`config.mk`:
```
export PLATFORM = asap7
export DESIGN_NAME = usb_crc_check_flat
export DESIGN_NICKNAME = d
export VERILOG_FILES = /design/src/rtl/usb_crc_check_if.sv /design/src/rtl/usb_crc_check.sv /design/src/flat_wrapper.sv
export SDC_FILE = /design/constraint.sdc
export NUM_CORES = 1
export LEC_CHECK = 0
export BUFFER_PORTS_ARGS = -buffer_cell BUFx2_ASAP7_75t_R
export CORE_UTILIZATION = 50
export CORNER = TC
export CTS_CLUSTER_SIZE = 20
export DETAILED_ROUTE_END_ITERATION = 16
export HOLD_SLACK_MARGIN = 8.0
export PLACE_DENSITY = 0.71
export SLEW_MARGIN = 20
export SYNTH_ARGS = -nofsm -noshare
export SYNTH_HDL_FRONTEND = slang
export SYNTH_SLANG_ARGS = --single-unit
```
`constraint.sdc`:
```
# times in ps, capacitances in fF
create_clock -name clk -period 412 [get_ports clk]
set_input_delay 20.6 -clock clk [delete_from_list [all_inputs] [get_ports clk]]
set_output_delay 20.6 -clock clk [all_outputs]
set_load 1 [all_outputs]
```
`src/rtl/usb_crc_check_if.sv`:
```
// usb_crc_check_if: receive CRC checker bit-stream and result bundle.
// master drives packet strobes/bits; slave returns busy/done/flags/bit_cnt.
interface usb_crc_check_if #(
  parameter int CNT_W = 14
) ();
  logic             pkt_start;
  logic [2:0]       sel;
  logic             bit_valid;
  logic             bit_in;
  logic             pkt_end;
  logic             busy;
  logic             done;
  logic             crc_ok;
  logic             crc_err;
  logic             len_err;
  logic [CNT_W-1:0] bit_cnt;

  modport master (
    output pkt_start, sel, bit_valid, bit_in, pkt_end,
    input  busy, done, crc_ok, crc_err, len_err, bit_cnt
  );

  modport slave (
    input  pkt_start, sel, bit_valid, bit_in, pkt_end,
    output busy, done, crc_ok, crc_err, len_err, bit_cnt
  );
endinterface

```
`src/rtl/usb_crc_check.sv`:
```
// usb_crc_check: USB receive CRC5/CRC16 residual and length checker.
// Ports: clk, rst_n (async low), bus (slave: strobes/bits in, results out).
module usb_crc_check #(
  parameter int MAX_DATA_BYTES = 1023,
  parameter int CNT_W = 14
) (
  input logic            clk,
  input logic            rst_n,
  usb_crc_check_if.slave bus
);
  localparam int MAX_BITS = MAX_DATA_BYTES * 8 + 16;
  localparam logic [CNT_W-1:0] MAX_CNT = CNT_W'(MAX_BITS);
  localparam logic [CNT_W-1:0] TOK_CNT = CNT_W'(16);
  localparam logic [4:0]  POLY5  = 5'b00101;
  localparam logic [15:0] POLY16 = 16'h8005;
  localparam logic [4:0]  RES5   = 5'b01100;
  localparam logic [15:0] RES16  = 16'h800D;

  typedef enum logic [1:0] {
    IDLE = 2'd0,
    RUN  = 2'd1,
    DONE = 2'd2
  } state_t;

  state_t           state_q, state_d;
  logic [2:0]       sel_q;
  logic [4:0]       crc5_q, crc5_nx;
  logic [15:0]      crc16_q, crc16_nx;
  logic [CNT_W-1:0] cnt_q, cnt_nx;
  logic             ok_q, err_q, len_q;
  logic             ok_nx, err_nx, len_nx;
  logic             take, close;
  logic             fb5, fb16;
  logic             len_ok, res_ok, len_bad;

  assign take  = (state_q == RUN) && bus.bit_valid;
  assign close = (state_q == RUN) && bus.pkt_end;
  assign fb5   = bus.bit_in ^ crc5_q[4];
  assign fb16  = bus.bit_in ^ crc16_q[15];

  always_comb begin
    crc5_nx  = crc5_q;
    crc16_nx = crc16_q;
    cnt_nx   = cnt_q;
    if (take) begin
      crc5_nx  = {crc5_q[3:0], 1'b0} ^ (fb5 ? POLY5 : 5'd0);
      crc16_nx = {crc16_q[14:0], 1'b0} ^ (fb16 ? POLY16 : 16'd0);
      if (!(&cnt_q))
        cnt_nx = cnt_q + 1'b1;
    end
  end

  // Results judged on the post-bit values so a bit sharing
  // the pkt_end cycle is part of the packet.
  always_comb begin
    len_ok = 1'b0;
    res_ok = 1'b0;
    case (sel_q)
      3'b001: begin
        len_ok = (cnt_nx == TOK_CNT);
        res_ok = (crc5_nx == RES5);
      end
      3'b010: begin
        len_ok = (cnt_nx >= TOK_CNT) &&
                 (cnt_nx[2:0] == 3'd0) &&
                 (cnt_nx <= MAX_CNT);
        res_ok = (crc16_nx == RES16);
      end
      3'b100: begin
        len_ok = (cnt_nx == '0);
        res_ok = 1'b1;
      end
      default: begin
        len_ok = 1'b0;
        res_ok = 1'b0;
      end
    endcase
    len_bad = !len_ok || (&cnt_nx);
    ok_nx   = !len_bad && res_ok;
    err_nx  = !len_bad && !res_ok;
    len_nx  = len_bad;
  end

  always_comb begin
    state_d = state_q;
    if (bus.pkt_start) begin
      state_d = RUN;
    end else begin
      case (state_q)
        IDLE:    state_d = IDLE;
        RUN:     if (bus.pkt_end) state_d = DONE;
        DONE:    state_d = IDLE;
        default: state_d = IDLE;
      endcase
    end
  end

  always_ff @(posedge clk or negedge rst_n) begin
    if (!rst_n) begin
      state_q <= IDLE;
      sel_q   <= 3'b000;
      crc5_q  <= 5'h1F;
      crc16_q <= 16'hFFFF;
      cnt_q   <= '0;
      ok_q    <= 1'b0;
      err_q   <= 1'b0;
      len_q   <= 1'b0;
    end else begin
      state_q <= state_d;
      if (bus.pkt_start) begin
        sel_q   <= bus.sel;
        crc5_q  <= 5'h1F;
        crc16_q <= 16'hFFFF;
        cnt_q   <= '0;
        ok_q    <= 1'b0;
        err_q   <= 1'b0;
        len_q   <= 1'b0;
      end else begin
        crc5_q  <= crc5_nx;
        crc16_q <= crc16_nx;
        cnt_q   <= cnt_nx;
        if (close) begin
          ok_q  <= ok_nx;
          err_q <= err_nx;
          len_q <= len_nx;
        end
      end
    end
  end

  assign bus.busy    = (state_q == RUN);
  assign bus.done    = (state_q == DONE);
  assign bus.crc_ok  = ok_q;
  assign bus.crc_err = err_q;
  assign bus.len_err = len_q;
  assign bus.bit_cnt = cnt_q;
endmodule

```
`src/flat_wrapper.sv`:
```
// flat-port wrapper written by rule: the top's interface ports become plain ports
module usb_crc_check_flat 
#(
  parameter int MAX_DATA_BYTES = 1023,
  parameter int CNT_W = 14
)
  (clk, rst_n, bus_pkt_start, bus_sel, bus_bit_valid, bus_bit_in, bus_pkt_end, bus_busy, bus_done, bus_crc_ok, bus_crc_err, bus_len_err, bus_bit_cnt);
  usb_crc_check_if #(.CNT_W(CNT_W)) bus_i ();
  input logic clk;
  input logic rst_n;
  input wire logic [$bits(bus_i.pkt_start)-1:0] bus_pkt_start;
  input wire logic [$bits(bus_i.sel)-1:0] bus_sel;
  input wire logic [$bits(bus_i.bit_valid)-1:0] bus_bit_valid;
  input wire logic [$bits(bus_i.bit_in)-1:0] bus_bit_in;
  input wire logic [$bits(bus_i.pkt_end)-1:0] bus_pkt_end;
  output wire logic [$bits(bus_i.busy)-1:0] bus_busy;
  output wire logic [$bits(bus_i.done)-1:0] bus_done;
  output wire logic [$bits(bus_i.crc_ok)-1:0] bus_crc_ok;
  output wire logic [$bits(bus_i.crc_err)-1:0] bus_crc_err;
  output wire logic [$bits(bus_i.len_err)-1:0] bus_len_err;
  output wire logic [$bits(bus_i.bit_cnt)-1:0] bus_bit_cnt;
  assign bus_i.pkt_start = bus_pkt_start;
  assign bus_i.sel = bus_sel;
  assign bus_i.bit_valid = bus_bit_valid;
  assign bus_i.bit_in = bus_bit_in;
  assign bus_i.pkt_end = bus_pkt_end;
  assign bus_busy = bus_i.busy;
  assign bus_done = bus_i.done;
  assign bus_crc_ok = bus_i.crc_ok;
  assign bus_crc_err = bus_i.crc_err;
  assign bus_len_err = bus_i.len_err;
  assign bus_bit_cnt = bus_i.bit_cnt;
  usb_crc_check #(.MAX_DATA_BYTES(MAX_DATA_BYTES), .CNT_W(CNT_W)) u_core (.clk(clk), .rst_n(rst_n), .bus(bus_i));
endmodule
```
==> out/qor.txt, run 1 <==
Status: complete, no violations
Post-Syn Instances: 284
Drt total wl: 767 um
Rows: 32
WL M2: 306 um
Power, Total: 208.5 uW
Layout Utilization: 0.6020
Synth Cell Area: 38.87 um2
Switching Fraction: 0.3259
Initial DRC Count: 95
Overall Global Routing Usage: 0.08550
YS warnings: 1
CP Class: reg -> reg
Simple-Gate Fraction of Synth Area: 0.2839
HPWL after detailed placement: 540.2 um
Post-DRT Antenna Nets: 0
Fin cells: 427
Max Clock Skew: 6.100 ps
Clock tree buffer depth: 2
Vias in the first global route: 2669
Worst skew pair latency: 56 ps
Pwr per Cell Area: 4583 nW/um2
Hold buffer count at cts: 5
Share of the yosys chip area belonging to registers: 0.4194
IO buf count: 27
CTS tree: built
Worst slew pin tran: 222.4 ps
Distinct cell type count after synthesis: 32
#FFs+latches synth: 43
Pin count of the biggest net entering global routing: 44
Die area: 117.0 um2
Setup violations, final: 0
I/O Pins: 28
Critical path peak fanout: 11
Synth area leader: DFFASRHQNx1
Top cells by area, synth: DFFASRHQNx1 (42%), NAND2x1 (8.6%), AO21x1 (7.0%), INVx1 (3.5%), AND3x1 (3.2%)
Resize count post-CTS: 0
Delay-heaviest family, CP: simple AND/OR/NAND/NOR gates
1st-pass router iterations: 3
CP max stage cell: OR5x1
Routability Congestion: 0.5444
Post-CTS Setup Bufs: 0
Final Hold Vio Count: 0
Unrepaired setup endpoints after global routing: no
Xor/xnor share of the synthesized area: 0.03713
Most frequent cells in the layout: DFFASRHQNx1 (43), TIEHIx1 (43), BUFx2 (39), NAND2x1 (38)
Static Leak: 0.03433 uW
Placed insts: 413
Synth top area share: 0.4194
DIE WIDTH: 10.82 um
Via count: 2928
DRC violations left: 0
Die Y: 10.82 um
Net switching power: 67.97 uW
Crit. End Element: register
CP peak stage delay: 90 ps
Clk network pwr share: 0.335
Max-cap violations: 0
Worst-path cell chain: OR4x1 -> OR5x1 -> OR4x1 -> AOI221x1 -> AO21x1 -> OAI21x1 -> AOI221x1
Min cycle time layout: 379.0 ps
Compound-Gate Fraction of Synth Area: 0.1913
Drt wl/cell: 1.796 um
CTS root buf: BUFx2
Starting Density: 0.5143
Total negative slack: 0 ps
Detail Route M4 WL: 75 um
Sequential Power Share: 0.468
Max Clk Rate: 2638 MHz
Combinational power share: 0.196
CP Data Required Time: 447 ps
IR drop worst, VDD: 1.452 mV
Sink Count: 43
Num CTS Buffers: 5
GR Overflow Total: 0
Hold Crit Class: in -> async
M3 wire length: 369 um
N_diodes: 0
Startpoint types: register
Main combinational cell family by area after synthesis: simple AND/OR/NAND/NOR gates
Slew Limit Fails: 0
Crit path buf inv count: 0
Area growth syn-to-layout: 17.07%
Arr. time, crit path: 414 ps
Share of cells above drive strength 1: 0.2645
Core box area: 75.58 um2
First-pass GRT wire length: 1254 um
Final worst-path cycle share: 0.9199
Nets: 372
Worst-path clk slew: 41 ps
H-tree depth: 2
Int Pwr: 140.5 uW
Syn_area_per_cell: 0.1369 um2
Adder-Cell Fraction of Synth Area: 0
Max-slew headroom: 0.3050
Drt via density: 6.857
## path summary, 6_finish.rpt
kind	slack, ps	startpoint	to	depth (start not counted)
worst max-delay path	33	u_core.bus.bit_cnt[3]	u_core.bus.len_err	7
max in group asynchronous	314	rst_n	u_core.crc16_q[3]	1
worst min register to register	66	u_core.bus.len_err	u_core.bus.len_err	1
worst max register to register	33	u_core.bus.bit_cnt[3]	u_core.bus.len_err	7
min in group clk	9	bus_sel[1]	u_core.sel_q[1]	4
worst min-delay path	8	rst_n	u_core.sel_q[1]	1
## worst reg2reg max path: cells and delay by family, from the launching register on
| family | cells | stage delay (ps) |
|---|---|---|
| AND/OR/NAND/NOR | 3 | 201 |
| flip-flops | 1 | 76 |
| AO/OA/AOI/OAI | 4 | 83 |
## area by class of cell
cell class / instances / area, um2
tie: 43 / 1.881
clock buffer: 7 / 0.7436
inverter: 31 / 1.356
tap: 64 / 1.866
sequential: 43 / 16.30
fill: 447 / 30.08
timing repair buffer: 45 / 3.441
multi-input combinational: 194 / 19.92
## per-stage QoR
step,hold WS (ps),cell area [um2],worst slack [ps]
finish,8.330,45.50,32.98
detailed placement,55.58,44.25,41.58
global placement,55.38,44.25,47.69
floorplan,-6.068,40.71,52.64
global route,8.096,45.50,23.54
CTS,8.085,45.36,35.72
## cell families after synthesis
logic type                after synthesis
and+or+nand+nor                       118
AOI/OAI and AO/OA                      67
other                                   1
xor gates and xnor gates                9
buffers and inverters                  46
DFF                                    43
## power by group through the flow
stage	Sequential, uW	Clock, uW	Combinational [uW]
2_1_floorplan	99.9	0	31.7
3_3_place_gp	101	0	39.5
3_5_place_dp	101	0	39.8
4_1_cts	97.6	70.7	40.7
5_1_grt	97.9	73.7	43.3
6_report	97.6	69.9	41.0
## routing by layer
metal,GRT usage,part of all wire,vias up
M6,0,0,0
M3,0.1668,0.48,176
M2,0.2087,0.40,1640
M1,-,-,1094
M4,0.02282,0.098,18
M7,0,0,-
M5,0.01963,0.021,0
## registers in the layout, summed over array words and instances, names as in the netlist
signal              count
u_core.bus.bit_cnt     14
u_core.bus.crc_err      1
u_core.bus.crc_ok       1
u_core.bus.len_err      1
u_core.crc16_q         16
u_core.crc5_q           5
u_core.sel_q            3
u_core.state_q          2
## synthesized netlist by cell type (all sizes together)
| cell type | instances |
|---|---|
| OR4 | 7 |
| OA31 | 3 |
| OAI21 | 10 |
| OA33 | 1 |
| OR3 | 14 |
| DFFASRHQN | 43 |
| NOR2 | 9 |
| OA211 | 6 |
| AOI211 | 1 |
| INV | 31 |
| AND5 | 3 |
| BUF | 15 |
| AO21 | 31 |
| OR2 | 5 |
| AOI21 | 2 |
| OR5 | 5 |
| AO33 | 1 |
| AO22 | 1 |
| AND2 | 13 |
| AND3 | 14 |
| AO32 | 3 |
| OA21 | 6 |
| AOI221 | 2 |
| NOR3 | 3 |
| NAND2 | 38 |
| TIEHI | 1 |
| AND4 | 6 |
| XNOR2 | 7 |
| XOR2 | 2 |
| NAND3 | 1 |
(Power assumes the default switching activity.)
==> run 2, diff against run 1 <==
--- a/config.mk
+++ b/config.mk
@@ -6,6 +6,7 @@
 export NUM_CORES = 1
 export LEC_CHECK = 0
 export BUFFER_PORTS_ARGS = -buffer_cell BUFx2_ASAP7_75t_R
+export CORE_ASPECT_RATIO = 1.4
 export CORE_UTILIZATION = 50
 export CORNER = TC
 export CTS_CLUSTER_SIZE = 20
==> run 2 against run 1 <==
Clock-buffer cell count rose by 1. Core utilization rose by 0.15 points. Die area increased by 0.41%. Cell count grew 2.8%. Clock skew grew 0.52 ps. Sequential share of layout area shrank 0.24 points. Routed wire length is 0.65% higher. Design area rose by 0.67%. Worst setup slack got worse by 1.3 ps. Critical endpoint is now u_core.bus.crc_ok.
==> out/qor.txt, run 2 (same netlist as run 1, synthesis figures left out) <==
N_diodes: 0 (unchanged)
Largest Register: u_core.crc16_q
Final worst-path cycle share: 0.9230 (+0.003055)
1st-pass router iterations: 4 (+1)
DRC violations left: 0 (unchanged)
Core box area: 75.90 um2 (+0.42%)
Share of cells above drive strength 1: 0.2645 (unchanged)
Max Clock Skew: 6.623 ps (+0.5228 ps)
Pwr per Cell Area: 4565 nW/um2 (-0.38%)
I/O Pins: 28 (unchanged)
Startpoint types: register
Layout filler cell count: 450 (+0.67%)
Die area: 117.5 um2 (+0.41%)
Worst skew pair latency: 56 ps (about the same)
Max Clk Rate: 2630 MHz (-0.33%)
Starting Density: 0.5121 (-0.002168)
Overall Global Routing Usage: 0.08451 (-0.0009939)
H-tree depth: 2 (unchanged)
Num CTS Buffers: 5 (unchanged)
Max-slew headroom: 0.2982 (-0.006774)
CTS tree: built
CP Class: reg -> reg
Max-cap violations: 0 (unchanged)
Rows: 38 (+19%)
IO buf count: 27 (unchanged)
Vias in the first global route: 2713 (+1.6%)
Post-CTS Setup Bufs: 0 (unchanged)
Arr. time, crit path: 424 ps (+10 ps)
Final worst slack: 31.72 ps (-1.258 ps)
Initial DRC Count: 39 (-59%)
Total negative slack: 0 ps (unchanged)
Die Y: 12.43 um (+15%)
Static Leak: 0.03423 uW (-0.29%)
Drt wl/cell: 1.759 um (-2.1%)
Post-DRT Antenna Nets: 0 (unchanged)
Sink Count: 43 (unchanged)
Worst-path cell chain: INVx1 -> OR5x1 -> OA31x2 -> OA31x2 -> AO21x1 -> AND3x1 -> AO32x1
Drt via density: 6.515 (-5.0%)
Status: complete, no violations
Int Pwr: 140.6 uW (about the same)
IR drop worst, VDD: 1.850 mV (+27%)
Most frequent cells in the layout: DFFASRHQNx1 (43), TIEHIx1 (43), BUFx2 (40), NAND2x1 (38)
Layout Utilization: 0.6035 (+0.001489)
HPWL after detailed placement: 560.5 um (+3.8%)
Drt total wl: 772 um (+0.65%)
Worst-path clk slew: 41 ps (about the same)
Net switching power: 68.49 uW (+0.77%)
Worst slew pin tran: 224.6 ps (+2.168 ps)
Setup violations, final: 0 (unchanged)
Combinational power share: 0.195 (about the same)
Pin count of the biggest net entering global routing: 44 (unchanged)
Unrepaired setup endpoints after global routing: no
Routability Congestion: 0.5804 (+6.6%)
Max reg flops: 16 (unchanged)
Switching Fraction: 0.3275 (+0.001562)
First-pass GRT wire length: 1268 um (+1.1%)
Most used cell along the critical path: OA31x2
Via count: 2860 (-2.3%)
Clk network pwr share: 0.338 (+0.003)
Slew Limit Fails: 0 (unchanged)
CP max stage cell: DFFASRHQNx1
CP Data Required Time: 456 ps (+9 ps)
CTS root buf: BUFx2
Place WS: 39.62 ps (-1.953 ps)
Area growth syn-to-layout: 17.86%
Hold Crit Class: in -> reg
Critical path peak fanout: 11 (unchanged)
GR Overflow Total: 0 (unchanged)
Final Hold Vio Count: 0 (unchanged)
CP peak stage delay: 86 ps (-4 ps)
Crit. End Element: register
DIE WIDTH: 9.451 um (-13%)
Nets: 371 (-0.27%)
Sequential Power Share: 0.468 (about the same)
Min cycle time layout: 380.3 ps (+1.258 ps)
Clock tree buffer depth: 2 (unchanged)
Power, Total: 209.1 uW (+0.29%)
[run 2: final cells by class]
type / instances / area [um2] / area share
clock buffer: 8 / 0.7873 / 0.01719
inverter: 31 / 1.356 / 0.02960
multi-input combinational: 194 / 19.92 / 0.4348
sequential: 43 / 16.30 / 0.3558
tap: 76 / 2.216 / 0.04838
tie: 43 / 1.881 / 0.04106
timing repair buffer: 44 / 3.353 / 0.07320
[run 2: critical path, delay by kind of cell (launching register included)]
family / cells / cell delay (ps)
AND/OR/NAND/NOR: 2 / 99
flip-flops: 1 / 86
buffers and inverters: 1 / 46
AO/OA/AOI/OAI: 4 / 135
[run 2: worst paths after layout]
check | start | end | slack [ps] | cells past startpoint
worst max-delay path | u_core.state_q[1] | u_core.bus.crc_ok | 32 | 7
worst min-delay path | bus_sel[0] | u_core.sel_q[0] | 8 | 4
worst max register to register | u_core.state_q[1] | u_core.bus.crc_ok | 32 | 7
worst min register to register | u_core.bus.len_err | u_core.bus.len_err | 68 | 1
max in group asynchronous | rst_n | u_core.crc16_q[6] | 293 | 2
min in group asynchronous | rst_n | u_core.bus.bit_cnt[0] | 17 | 2
[run 2: power by group through the flow]
stage / clock network [uW] / logic [uW] / registers, uW
after global routing: 74.0 / 42.9 / 98.0
final: 70.6 / 40.7 / 97.9
after global placement: 0 / 39.3 / 101
after floorplan: 0 / 31.7 / 99.9
after CTS: 71.6 / 40.7 / 97.7
after detailed placement: 0 / 39.5 / 101
[run 2: routing by layer]
metal / up-vias / GRT usage / wire length [um] / part of all wire
M1: 1093 / - / - / -
M2: 1616 / 0.1664 / 261 / 0.34
M3: 131 / 0.1950 / 434 / 0.56
M4: 20 / 0.02434 / 57 / 0.074
M5: 0 / 0.02251 / 19 / 0.025
M6: 0 / 0 / 0 / 0
M7: - / 0 / 0 / 0
[run 2: timing repair]
action,4_1_cts,5_1_grt
resized for setup,0,0
hold buffers,7,0
endpoints found under the hold margin,24,0
endpoints found under the setup margin,0,0
[run 2: metrics by stage]
stage | hold slack, ps | instance area [um2] | cells
finish | 8.384 | 45.81 | 439
global route | 8.199 | 45.81 | 439
CTS | 8.949 | 45.81 | 439
detailed placement | 57.07 | 44.51 | 424
global placement | 56.14 | 44.51 | 424
floorplan | -6.068 | 40.71 | 326
==> run 3, diff against run 2 <==
--- a/config.mk
+++ b/config.mk
@@ -5,14 +5,13 @@
 export SDC_FILE = /design/constraint.sdc
 export NUM_CORES = 1
 export LEC_CHECK = 0
-export BUFFER_PORTS_ARGS = -buffer_cell BUFx2_ASAP7_75t_R
+export BUFFER_PORTS_ARGS = -buffer_cell BUFx3_ASAP7_75t_R
 export CORE_ASPECT_RATIO = 1.4
-export CORE_UTILIZATION = 50
+export CORE_UTILIZATION = 30
 export CORNER = TC
 export CTS_CLUSTER_SIZE = 20
 export DETAILED_ROUTE_END_ITERATION = 16
 export HOLD_SLACK_MARGIN = 8.0
-export PLACE_DENSITY = 0.71
 export SLEW_MARGIN = 20
 export SYNTH_ARGS = -nofsm -noshare
 export SYNTH_HDL_FRONTEND = slang
==> run 3 against run 2 <==
Clock-buffer cell count shrank 1. Critical path type unchanged. Largest power group unchanged. Via count is 1.4% higher. Clock skew down 1.8 ps. Hold slack lost 1.6 ps. Fmax up 0.89%. Total power increased by 4.7%. Sequential cell count unchanged.
==> out/qor.txt, run 3 (same netlist as run 1, synthesis figures left out) <==
Critical path peak fanout: 11 (unchanged)
GR Overflow Total: 0 (unchanged)
Placed insts: 446 (+5.2%)
1st-pass router iterations: 2 (-2)
Die area: 179.7 um2 (+53%)
Hold Crit Class: in -> reg
Max-slew headroom: 0.5954 (+0.2972)
Core box area: 126.5 um2 (+67%)
N_diodes: 0 (unchanged)
Min cycle time layout: 376.9 ps (-3.367 ps)
Worst Hold End: u_core.crc16_q[4]
IO buf count: 27 (unchanged)
Clk network pwr share: 0.359 (+0.021)
H-tree depth: 2 (unchanged)
Pin count of the biggest net entering global routing: 32 (-27%)
Setup violations, final: 0 (unchanged)
Max reg flops: 16 (unchanged)
CP Data Required Time: 454 ps (-2 ps)
Startpoint types: register
Total negative slack: 0 ps (unchanged)
Vias in the first global route: 2683 (-1.1%)
Arr. time, crit path: 419 ps (-6 ps)
Int Pwr: 147.1 uW (+4.6%)
Share of cells above drive strength 1: 0.2665 (+0.002021)
Num CTS Buffers: 5 (unchanged)
Worst-path clk slew: 28 ps (-13 ps)
Starting Density: 0.3074 (-0.2047)
Crit. End Element: register
CTS root buf: BUFx4
DRC violations left: 0 (unchanged)
CP Class: reg -> reg
Largest Register: u_core.crc16_q
Reg2reg setup slack: 35 ps (+3 ps)
DIE WIDTH: 11.62 um (+23%)
Clock tree buffer depth: 2 (unchanged)
Nets: 372 (+0.27%)
Worst r2r dst: u_core.bus.len_err
Slew Limit Fails: 0 (unchanged)
Rows: 49 (+29%)
Worst skew pair latency: 59 ps (+3 ps)
Status: complete, no violations
Power, Total: 219.0 uW (+4.7%)
RR Startpoint: u_core.bus.bit_cnt[5]
Drt via density: 6.277 (-3.6%)
Pwr per Cell Area: 4659 nW/um2 (+2.1%)
HPWL after detailed placement: 596 um (+6.3%)
Sequential Power Share: 0.448 (-0.020)
Drt wl/cell: 1.768 um (+0.56%)
First-pass GRT wire length: 1306 um (+3.0%)
Die Y: 15.47 um (+24%)
Reg2Reg Depth: 7 (unchanged)
Final Hold Vio Count: 0 (unchanged)
WHS: 6.814 ps (-1.570 ps)
Hold Crit Depth: 2 (-2)
Fin cells: 462 (+5.2%)
Sink Count: 43 (unchanged)
Static Leak: 0.03585 uW (+4.7%)
Drt total wl: 817 um (+5.8%)
Post-DRT Antenna Nets: 0 (unchanged)
Combinational power share: 0.193 (-0.002)
Overall Global Routing Usage: 0.05587 (-0.02864)
Most frequent cells in the layout: DFFASRHQNx1 (43), TIEHIx1 (43), NAND2x1 (38), BUFx3 (37)
Max Clock Skew: 4.814 ps (-1.809 ps)
Initial DRC Count: 40 (+2.6%)
Via count: 2900 (+1.4%)
Net switching power: 71.84 uW (+4.9%)
Post-CTS Setup Bufs: 0 (unchanged)
Routability Congestion: 0.5661 (-2.5%)
Area growth syn-to-layout: 20.93%
CTS tree: built
Unrepaired setup endpoints after global routing: no
IR drop worst, VDD: 1.313 mV (-29%)
Max Clk Rate: 2653 MHz (+0.89%)
Max-cap violations: 0 (unchanged)
Final worst-path cycle share: 0.9148 (-0.008173)
I/O Pins: 28 (unchanged)
Hold path startpoint: bus_pkt_start
Worst slew pin tran: 129.5 ps (-95.10 ps)
Switching Fraction: 0.3280 (+0.0005638)
-- run 3: metal layers --
| layer | vias up | GRT usage | routed length, um |
|---|---|---|---|
| M7 | - | 0 | 0 |
| M6 | 0 | 0 | 0 |
| M5 | 0 | 0.01277 | 16 |
| M4 | 18 | 0.01561 | 52 |
| M3 | 122 | 0.1208 | 439 |
| M2 | 1665 | 0.1208 | 309 |
| M1 | 1095 | - | - |
-- run 3: repair_timing --
item | 4_1_cts | 5_1_grt
hold buffers | 8 | 0
resized for setup | 0 | 0
hold endpoints to repair | 28 | 0
-- run 3: metrics by stage --
step / worst slack (ps) / area [um2] / util
detailed placement: 38.81 / 45.55 / 0.3602
floorplan: 52.64 / 40.71 / -
finish: 35.09 / 47.01 / 0.3717
global placement: 45.54 / 45.55 / 0.3602
global route: 22.47 / 47.01 / 0.3717
CTS: 38.00 / 47.01 / 0.3717
-- run 3: worst max path at each step --
stage,startpoint,end,slack [ps],depth (start not counted)
final,u_core.bus.bit_cnt[5],u_core.bus.len_err,35,7
after global routing,u_core.bus.bit_cnt[5],u_core.bus.crc_ok,22,7
after CTS,u_core.bus.bit_cnt[5],u_core.bus.crc_err,38,7
after detailed placement,u_core.state_q[1],u_core.bus.crc_err,39,7
after global placement,u_core.bus.bit_cnt[5],u_core.bus.crc_ok,46,7
after floorplan,u_core.bus.bit_cnt[2],u_core.bus.len_err,53,8
-- run 3: final cells by class --
type                            count  area [um2]
Multi-Input combinational cell    194       19.92
Timing Repair Buffer               45       3.820
Clock inverter                      1     0.08748
Fill cell                         645       79.45
Sequential cell                    43       16.30
Clock buffer                        7      0.7873
Tap cell                           98       2.858
Inverter                           31       1.356
Tie cell                           43       1.881
-- run 3: power groups by stage --
stage	Clock (uW)	Combinational (uW)	Sequential, uW
6_report	78.6	42.3	98.0
5_1_grt	82.9	44.8	98.3
4_1_cts	79.6	42.5	98.1
3_5_place_dp	0	41.1	101
3_3_place_gp	0	40.9	101
2_1_floorplan	0	31.7	99.9
-- run 3: critical path: stages (launching register included) --
cell and delay, ps:
DFFASRHQNx1 82, OR4x1 51, OR5x1 88, OA31x2 45, OA31x2 27, AO21x1 28
AND4x1 22, AOI221x1 14
